`config.mk`:
```
export PLATFORM = ihp-sg13g2
export DESIGN_NAME = pc_unit
export DESIGN_NICKNAME = d
export VERILOG_FILES = /design/src/rtl/pc_unit.sv
export SDC_FILE = /design/constraint.sdc
export NUM_CORES = 1
export LEC_CHECK = 0
export BUFFER_PORTS_ARGS = -buffer_cell sg13g2_buf_2
export CAP_MARGIN = 5
export CORE_MARGIN = 18
export CORE_UTILIZATION = 46
export DETAILED_ROUTE_END_ITERATION = 10
export GPL_TIMING_DRIVEN = 0
export HOLD_SLACK_MARGIN = 0.03
export MAX_ROUTING_LAYER = Metal4
export PLACE_DENSITY = 0.81
export SLEW_MARGIN = 20
export SYNTH_ARGS = -nofsm -noshare
export SYNTH_HDL_FRONTEND = slang
export SYNTH_SLANG_ARGS = --single-unit
```
`constraint.sdc`:
```
create_clock -name CLK -period 1.7 [get_ports CLK]
set_clock_uncertainty 0.05 [all_clocks]
set_input_delay 0.255 -clock CLK [delete_from_list [all_inputs] [get_ports CLK]]
set_output_delay 0.255 -clock CLK [all_outputs]
set_load 0.01 [all_outputs]
```
`src/rtl/pc_unit.sv`:
```
// rtl/pc_unit.sv - registered next-PC selector for the MIPS fetch stage
//
// Ports:
//   CLK          clock, all state updates on the rising edge
//   RESET        synchronous active-high reset
//   EN           fetch enable, 0 stalls the PC
//   BR_TAKEN     resolved conditional branch taken
//   BR_TARGET    branch target
//   JUMP         unconditional jump / jump-register (wins over BR_TAKEN)
//   JUMP_TARGET  jump target
//   EXC          exception request, overrides everything but RESET
//   PC_OUT       current fetch address (registered)
//   LINK_OUT     return address, PC_OUT + 2*INC with a delay slot, else PC_OUT + INC
//   PC_VALID     PC_OUT holds a fetchable address
//   SLOT_PENDING a redirect is queued behind the delay-slot fetch
//   MISALIGN     one-cycle pulse when a redirect target was misaligned
module pc_unit #(
    parameter int               WIDTH        = 32,
    parameter int               INC          = 4,
    parameter logic [WIDTH-1:0] RESET_VECTOR = 32'h0000_0000,
    parameter logic [WIDTH-1:0] EXC_VECTOR   = 32'h8000_0180,
    parameter int               DELAY_SLOT   = 1
) (
    input  logic             CLK,
    input  logic             RESET,
    input  logic             EN,
    input  logic             BR_TAKEN,
    input  logic [WIDTH-1:0] BR_TARGET,
    input  logic             JUMP,
    input  logic [WIDTH-1:0] JUMP_TARGET,
    input  logic             EXC,
    output logic [WIDTH-1:0] PC_OUT,
    output logic [WIDTH-1:0] LINK_OUT,
    output logic             PC_VALID,
    output logic             SLOT_PENDING,
    output logic             MISALIGN
);

    typedef enum logic [0:0] {
        SEQ  = 1'b0,
        SLOT = 1'b1
    } state_t;

    localparam logic [WIDTH-1:0] INC_W  = WIDTH'(INC);
    localparam logic [WIDTH-1:0] LINK_W = WIDTH'((DELAY_SLOT != 0) ? 2 * INC : INC);
    // INC is a power of two, so INC-1 masks exactly the low log2(INC) bits;
    // with INC=1 the mask is zero and no target can be misaligned.
    localparam logic [WIDTH-1:0] ALIGN_MASK = WIDTH'(INC - 1);

    state_t           state_q, state_d;
    logic [WIDTH-1:0] pc_q, pc_d;
    logic [WIDTH-1:0] pending_q, pending_d;
    logic             valid_q;
    logic             misalign_q, misalign_d;

    logic             redirect;
    logic [WIDTH-1:0] target;
    logic             target_misaligned;
    logic [WIDTH-1:0] pc_seq;

    assign redirect          = JUMP | BR_TAKEN;
    assign target            = JUMP ? JUMP_TARGET : BR_TARGET;
    assign target_misaligned = |(target & ALIGN_MASK);
    assign pc_seq            = pc_q + INC_W;

    always_ff @(posedge CLK) begin
        if (RESET) begin
            state_q    <= SEQ;
            pc_q       <= RESET_VECTOR;
            pending_q  <= '0;
            valid_q    <= 1'b0;
            misalign_q <= 1'b0;
        end else begin
            state_q    <= state_d;
            pc_q       <= pc_d;
            pending_q  <= pending_d;
            valid_q    <= 1'b1;
            misalign_q <= misalign_d;
        end
    end

    always_comb begin
        state_d    = state_q;
        pc_d       = pc_q;
        pending_d  = pending_q;
        misalign_d = 1'b0;

        if (EXC) begin
            pc_d      = EXC_VECTOR;
            state_d   = SEQ;
            pending_d = '0;
        end else if (EN) begin
            case (state_q)
                SEQ: begin
                    if (!redirect) begin
                        pc_d = pc_seq;
                    end else if (target_misaligned) begin
                        pc_d       = EXC_VECTOR;
                        misalign_d = 1'b1;
                    end else if (DELAY_SLOT != 0) begin
                        // Fetch the delay-slot instruction first, park the target.
                        pending_d = target;
                        pc_d      = pc_seq;
                        state_d   = SLOT;
                    end else begin
                        pc_d = target;
                    end
                end
                SLOT: begin
                    // A branch sitting in the delay slot is architecturally ignored.
                    pc_d    = pending_q;
                    state_d = SEQ;
                end
                default: begin
                    state_d = SEQ;
                end
            endcase
        end
    end

    assign PC_OUT       = pc_q;
    assign LINK_OUT     = pc_q + LINK_W;
    assign PC_VALID     = valid_q;
    assign SLOT_PENDING = (state_q == SLOT);
    assign MISALIGN     = misalign_q;

endmodule

```
# Word-level counts from Yosys, hierarchy flattened

Index checks and enable logic that the tools add are counted.

Logic and storage cells: 29
Output and inout bits: 67
Bits of input ports: 70
Flip-flop bits (word level): 67

Muxes and demuxes: 11
Reductions and logical operators: 5
$add $sub $neg: 2
Bitwise logic cells: 5

Operator list:

| cell                  | count |
|---|---|
| $mux 32               | 5 |
| $pmux 32 s2           | 1 |
| $add 32x3->32 const B | 1 |
| $add 32x4->32 const B | 1 |
| $reduce_or 5->1       | 1 |
| $mux 1                | 4 |
| $not 1->1             | 4 |
| $reduce_and 4->1      | 1 |
| $reduce_or 2->1       | 2 |
| $pmux 1 s2            | 1 |
| $reduce_bool 2->1     | 1 |
| $or 1x1->1            | 1 |

# Logic depth before layout (Yosys ltp)

Gate-level depths: netlist (run 1).

Word-level depth: 7
Mapped depth: 8
Mapped depth without buffers: 5

# Worst setup path after synthesis (run 1)

OpenSTA, ideal clock, no wires.

Path type: register to output
From: register pc_q[6], in the netlist PC_OUT[6]
To: output port LINK_OUT[27]
Slack: 0.174 ns
Cell stages (with the launch flop): 9
Path buffers: 3
Arrival: 1.221 ns
Data required time: 1.395 ns
Cell sequence: dfrbpq_1 -> buf_8 -> nand4_1 -> buf_8 -> nor4_2 -> buf_2 -> nand3_1 -> nor2_1 -> xnor2_1

Cells in the longest elaborated chain, start to end: 1

Ends and longest elaborated chain:

| what                     | line | source |
|---|---|---|
| start: declaration       | 51   | `logic [WIDTH-1:0] pc_q, pc_d;` |
| start signal: assignment | 75   | `pc_q <= pc_d;` |
| $add 32x4->32            | 122  | `assign LINK_OUT = pc_q + LINK_W;` |
| end: declaration         | 33   | `output logic [WIDTH-1:0] LINK_OUT,` |

No other way between the ends.

# Worst setup path after layout (run 1)

From: register pc_q[13], in the netlist PC_OUT[13]
To: output port LINK_OUT[28]

Same word-level chain as after synthesis.

==> results of run 1 <==
## final cells by class
type	count	area [um2]
flip-flops and latches	67	3302
inverters	17	92.53
clock inverters	13	70.76
tie cells	67	486.3
fillers	914	6432
plain buffers	58	767.5
repair buffers	219	2061
clock buffers	17	391.9
multi-input cells	401	4304
## placed cells by master (no fill, tap or decap), drive strengths merged
| cell | instances |
|---|---|
| or3 | 1 |
| tiehi | 67 |
| nand3b | 3 |
| and4 | 6 |
| nor2b | 3 |
| mux2 | 37 |
| o21ai | 20 |
| dfrbpq | 67 |
| nor2 | 82 |
| and3 | 3 |
| nand2 | 29 |
| nand3 | 26 |
| and2 | 13 |
| a22oi | 26 |
| inv | 30 |
| buf | 293 |
| nor3 | 39 |
| a21o | 2 |
| or4 | 2 |
| a221oi | 13 |
| nor4 | 8 |
| xnor2 | 24 |
| nand4 | 15 |
| nand2b | 12 |
| xor2 | 7 |
| a21oi | 23 |
| or2 | 7 |
| dlygate4sd3 | 1 |
## worst reg2reg max path, stage by stage, from the launching register on
cell and delay, ps:
dfrbpq_2 200, buf_8 80, nand4_1 180, buf_8 140, buf_1 80, buf_8 80, buf_2 80, nor4_2 180
buf_4 170, nand4_1 140, mux2_1 180, o21ai_1 60
## routing by layer
layer   GRT usage, %  part of all wire [%]  up-vias
Metal5             -                     0        -
Metal4        0.7583                    11        0
Metal3         15.45                    40      410
Metal2         28.26                    49     2353
Metal1             -                     -     2501
## cell usage after synthesis (3+ instances only)
master | instances | area share (%)
mux2_1 | 37 | 7.9
and4_1 | 6 | 1.0
nand3b_1 | 3 | 0.45
nor3_1 | 38 | 4.1
xor2_1 | 7 | 1.2
nor2b_1 | 3 | 0.32
dfrbpq_1 | 67 | 39
nand2b_1 | 12 | 1.3
nor2_1 | 82 | 7.0
a22oi_1 | 26 | 3.3
xnor2_1 | 24 | 4.1
a221oi_1 | 13 | 2.2
buf_2 | 6 | 0.64
a21oi_1 | 23 | 2.5
o21ai_1 | 20 | 2.1
nor4_1 | 6 | 0.77
buf_1 | 36 | 3.1
buf_16 | 4 | 2.1
or2_1 | 7 | 0.75
buf_8 | 16 | 4.4
nand2_1 | 28 | 2.4
inv_1 | 17 | 1.1
nand3_1 | 26 | 2.8
nand4_1 | 15 | 1.9
and2_1 | 13 | 1.4
## through the flow
stage | setup WS [ps] | cells | hold WS [ps] | TNS [ps] | util, %
6_report | -293.0 | 859 | 67.99 | -4548 | 64.08
3_5_place_dp | -500.7 | 786 | 220.9 | -5142 | 58.36
3_3_place_gp | -103.0 | 750 | 216.3 | -136.6 | 56.90
2_1_floorplan | 173.6 | 616 | 205.6 | 0 | -
4_1_cts | -307.3 | 844 | 45.33 | -4726 | 62.60
5_1_grt | -408.1 | 859 | 59.68 | -7463 | 64.08
## report_power, final
group / switching, mW / internal, mW
registers: 0.0139 / 2.16
clock network: 0.475 / 0.732
logic: 0.183 / 0.151
total: 0.672 / 3.04
## logic make-up (layout without fill, tap and decap cells)
| family | Yosys count | count (layout) | synth area share [%] |
|---|---|---|---|
| AOI/OAI and AO/OA | 84 | 84 | 10.43 |
| and+or+nand+nor | 249 | 249 | 25.91 |
| other | 1 | 67 | 0.08544 |
| buffers and inverters | 81 | 324 | 11.73 |
| xor gates and xnor gates | 31 | 31 | 5.297 |
| DFF | 67 | 67 | 38.64 |
| muxes | 37 | 37 | 7.904 |
## flip-flops by register name, indices dropped and copies added, names as in the netlist
| register | flops |
|---|---|
| SLOT_PENDING | 1 |
| MISALIGN | 1 |
| pending_q | 32 |
| PC_VALID | 1 |
| PC_OUT | 32 |
## how the worst max path moves through the flow
stage                            start           end  slack [ps]  cells after the start
2_1_floorplan   PC_OUT[6]$_SDFFE_PP0P_  LINK_OUT[27]         170                      8
3_3_place_gp    PC_OUT[6]$_SDFFE_PP0P_  LINK_OUT[27]        -100                      9
3_5_place_dp    PC_OUT[4]$_SDFFE_PP0P_  LINK_OUT[27]        -500                     11
4_1_cts         PC_OUT[4]$_SDFFE_PP0P_  LINK_OUT[27]        -310                     10
5_1_grt        PC_OUT[12]$_SDFFE_PP0P_  LINK_OUT[28]        -410                     10
6_report       PC_OUT[13]$_SDFFE_PP0P_  LINK_OUT[28]        -290                     10
## repair_timing
| item | 4_1_cts | 5_1_grt |
|---|---|---|
| pin swaps | 23 | 24 |
| setup endpoints to repair | 36 | 41 |
| resized for setup | 38 | 26 |
| endpoints found under the hold margin | 1 | 0 |
| setup buffers | 33 | 24 |
| hold buffers | 1 | 0 |
==> results.sh, run 1 <==
export IMPL_numCtsBuffers=17
export IMPL_drv_fanout=1
export IMPL_fin_ws_ps=-293.0
export IMPL_worst_path_buf_inv=5
export IMPL_min_to="PC_OUT[8]$_SDFFE_PP0P_"
export IMPL_power_density_nw_per_um2=323.6
export IMPL_crit_family="simple AND/OR/NAND/NOR gates"
export IMPL_synth_cells=550
export IMPL_hold_path_class="in -> reg"
export IMPL_dr_first_iter_drc_count=546
export IMPL_worstPathMaxFanout=7
export IMPL_slew_viol_final=0
export IMPL_violations="fanout limit, setup timing"
export IMPL_num_antenna_cells=0
export IMPL_status="finished, violations left"
export IMPL_min_period_over_period_pct=117.2
export IMPL_cts_root_buf="buf_4"
export IMPL_clockBufferDepth=2
export IMPL_syn_to_final_growth_pct=35.09
export IMPL_ff2ff_setup_slack_ps=-60
export IMPL_clkTransAtPathRegs_ps=30
export IMPL_worstHoldPathCells=3
export IMPL_hold_viol_final=0
export IMPL_yosysWarningCount=1
export IMPL_worstSetupEndpointType="output pin"
export IMPL_max_slew_margin_pct=89.02
export IMPL_grt_max_degree=17
export IMPL_wl_per_cell_um=28.37
export IMPL_metal4_length_um=2683
export IMPL_dieArea_um2=29550
export IMPL_ir_worst_vdd_uv=5162
export IMPL_drtPass1Iterations=5
export IMPL_die_x_um=171.9
export IMPL_overflow=0
export IMPL_synth_avg_cell_area_um2=15.45
export IMPL_max_cap_violations=0
export IMPL_wl_metal2_um=11840
export IMPL_start_util_pct=47.44
export IMPL_totalPowerFinal_mw=3.714
export IMPL_worst_slew_pin_slew_ps=275.4
export IMPL_fin_nets=918
export IMPL_grt_setup_unrepaired="yes"
export IMPL_drive_above_1_share_pct=26.54
export IMPL_crit_arrival_ps=1690
export IMPL_antenna_found_initial=0
export IMPL_cts_sinks=67
export IMPL_r2r_end="PC_OUT[24]$_SDFFE_PP0P_"
export IMPL_clock_latency_ps=340
export IMPL_grt_pass1_vias=5033
export IMPL_grt_use_total_pct=14.88
export IMPL_r2r_cells=11
export IMPL_synthFlopType="dfrbpq_1"
export IMPL_fmax_mhz=501.8
export IMPL_htree_levels=4
export IMPL_crit_type="reg -> out"
export IMPL_placed_area_um2=10450
export IMPL_grt_pass1_wl_um=34990
export IMPL_ant_nets=0
export IMPL_stdcell_area_um2=11480
export IMPL_core_um2=17910
export IMPL_r2r_start="PC_OUT[3]$_SDFFE_PP0P_"
export IMPL_p_leak_nw=482.1
export IMPL_ys_types=35
export IMPL_holdCritStartpoint="EXC"
export IMPL_synth_seq_area_share_pct=38.64
export IMPL_boundaryPins=137
export IMPL_gp_routability_congestion=0.6972
export IMPL_die_y_um=171.9
export IMPL_n_tap_cell=0
export IMPL_port_buffers=134
export IMPL_drc=0
export IMPL_cp_start_kind="flop"
export IMPL_crit_top_cell="buf_2"
export IMPL_required_ps=1390
export IMPL_min_period_ps=1993
export IMPL_synth_area_um2=8495
export IMPL_slowest_delay_ps=210
export IMPL_wirelength_um=24370
export IMPL_cts_tree="built"
export IMPL_vias_per_cell=6.128
export IMPL_setup_viol=24
export IMPL_synth_seq_cells=67
export IMPL_dp_hpwl_um=18890
export IMPL_metal3_wirelength_um=9848
export IMPL_path_cells="buf_16 > nand4_1 > buf_2 > buf_1 > or4_1 > buf_8 > nor2_2 > nand2_2 > xnor2_1 > buf_2"
export IMPL_rows=35
export IMPL_via_count=5264
export IMPL_critPathSlowestCell="dfrbpq_2"
Power figures use the tool's default switching activity.
==> run 2: changes to the inputs <==
--- a/config.mk
+++ b/config.mk
@@ -14,6 +14,7 @@
 export HOLD_SLACK_MARGIN = 0.03
 export MAX_ROUTING_LAYER = Metal4
 export PLACE_DENSITY = 0.81
+export SKIP_CTS_REPAIR_TIMING = 1
 export SLEW_MARGIN = 20
 export SYNTH_ARGS = -nofsm -noshare
 export SYNTH_HDL_FRONTEND = slang
==> results.sh, run 2 (synthesis gave the netlist of run 1 again) <==
export IMPL_status="finished, violations left"
export IMPL_violations="fanout limit, setup timing"
export IMPL_grt_use_total_pct=14.24
export IMPL_max_slew_margin_pct=89.95
export IMPL_fin_nets=904
export IMPL_core_um2=17910
export IMPL_fin_ws_ps=-377.9
export IMPL_power_density_nw_per_um2=330.0
export IMPL_clkTransAtPathRegs_ps=40
export IMPL_numCtsBuffers=17
export IMPL_boundaryPins=137
export IMPL_min_period_over_period_pct=122.2
export IMPL_drc=0
export IMPL_cts_root_buf="buf_4"
export IMPL_worstPathMaxFanout=6
export IMPL_crit_top_cell="buf_8"
export IMPL_grt_setup_unrepaired="yes"
export IMPL_min_period_ps=2078
export IMPL_htree_levels=4
export IMPL_required_ps=1390
export IMPL_wl_per_cell_um=27.87
export IMPL_slowest_delay_ps=220
export IMPL_metal4_length_um=1952
export IMPL_seqPwrFrac_pct=58.5
export IMPL_cp_start_kind="flop"
export IMPL_num_antenna_cells=0
export IMPL_setup_viol=22
export IMPL_crit_type="reg -> out"
export IMPL_syn_to_final_growth_pct=32.29
export IMPL_wirelength_um=23550
export IMPL_via_count=5095
export IMPL_rows=35
export IMPL_drtPass1Iterations=5
export IMPL_slew_viol_final=0
export IMPL_critPathSlowestCell="or4_1"
export IMPL_drive_above_1_share_pct=24.97
export IMPL_grt_max_degree=17
export IMPL_p_leak_nw=489.7
export IMPL_p_int_mw=3.040
export IMPL_path_cells="buf_8 > nand4_1 > buf_8 > buf_1 > or4_1 > buf_8 > nor2_2 > nand2_2 > xnor2_1 > buf_2"
export IMPL_dr_first_iter_drc_count=419
export IMPL_cts_tree="built"
export IMPL_clkPwrFrac_pct=32.5
export IMPL_port_buffers=134
export IMPL_placed_cells_incl_taps=786
export IMPL_hold_viol_final=0
export IMPL_worst_slew_pin_slew_ps=252.0
export IMPL_die_x_um=171.9
export IMPL_fin_cells=845
export IMPL_clock_latency_ps=340
export IMPL_drv_fanout=1
export IMPL_layout_commonest_cell="buf_2"
export IMPL_grt_pass1_vias=4884
export IMPL_hold_path_class="in -> reg"
export IMPL_place_ws_ps=-500.7
export IMPL_r2r_start="PC_OUT[4]$_SDFFE_PP0P_"
export IMPL_metal3_wirelength_um=9705
export IMPL_ant_nets=0
export IMPL_n_tap_cell=0
export IMPL_p_sw_uw=668.1
export IMPL_mostFrequentLayoutCells="buf_2, buf_1, nor2_1"
export IMPL_start_util_pct=47.44
export IMPL_gp_routability_congestion=0.6972
export IMPL_overflow=0
export IMPL_holdCritStartpoint="EXC"
export IMPL_wl_metal2_um=11890
export IMPL_switching_share_pct=18.01
export IMPL_clockBufferDepth=2
export IMPL_die_y_um=171.9
export IMPL_antenna_found_initial=0
export IMPL_dp_hpwl_um=18890
export IMPL_grt_pass1_wl_um=33470
export IMPL_ir_worst_vdd_uv=6727
export IMPL_worstSetupEndpointType="output pin"
export IMPL_max_cap_violations=0
export IMPL_cts_sinks=67
export IMPL_dieArea_um2=29550
export IMPL_startpoint="PC_OUT[4]$_SDFFE_PP0P_"
export IMPL_vias_per_cell=6.030
export IMPL_fmax_mhz=481.3
export IMPL_p_comb_share_pct=8.9
export IMPL_crit_arrival_ps=1770
[run 2: cell types whose count changed in the layout (fill, tap and decap cells not counted), sizes merged]
cell  delta
buf     -14
[run 2: layout make-up]
type                            instances  area [um2]
Clock buffer                           17       391.9
Multi-Input combinational cell        401        4287
Buffer                                 60       814.7
Sequential cell                        67        3293
Tie cell                               67       486.3
Inverter                               17       92.53
Timing Repair Buffer                  203        1802
Clock inverter                         13       70.76
Fill cell                             937        6670
[run 2: worst paths after layout]
kind | end | slack (ps) | cells after the start
hold / removal | PC_OUT[8]$_SDFFE_PP0P_ | 70 | 3
setup / recovery | LINK_OUT[28] | -380 | 10
hold reg to reg | pending_q[1]$_SDFFE_PP0P_ | 230 | 1
setup reg to reg | PC_OUT[27]$_SDFFE_PP0P_ | -50 | 10
[run 2: per-stage QoR]
stage	hold WS [ps]	power (mW)	utilization (%)	setup TNS, ps	cell area [um2]
floorplan	205.6	2.373	-	0	8974
global placement	216.3	2.485	56.90	-136.6	10190
detailed placement	220.9	2.513	58.36	-5142	10450
CTS	25.62	3.706	60.94	-13290	10910
global route	53.37	3.819	62.76	-7679	11240
finish	66.34	3.709	62.76	-5588	11240
[run 2: power by group through the flow]
stage	combinational [mW]	sequential (mW)	clock, mW
2_1_floorplan	0.184	2.19	0
3_3_place_gp	0.294	2.19	0
6_report	0.332	2.17	1.21
4_1_cts	0.322	2.17	1.21
5_1_grt	0.359	2.17	1.29
3_5_place_dp	0.320	2.19	0
[run 2: critical path: cells and delay by family, from the launching register on]
kind / cells / cell delay [ps]
xor+xnor: 1 / 120
buf+inv: 5 / 500
flops: 1 / 200
simple gates: 4 / 610
[run 2: routing by layer]
layer	GRT usage (%)	part of all wire [%]	up-vias
Metal4	0.7119	8.3	0
Metal2	26.54	50	2290
Metal5	-	0	-
Metal1	-	-	2475
Metal3	15.19	41	330
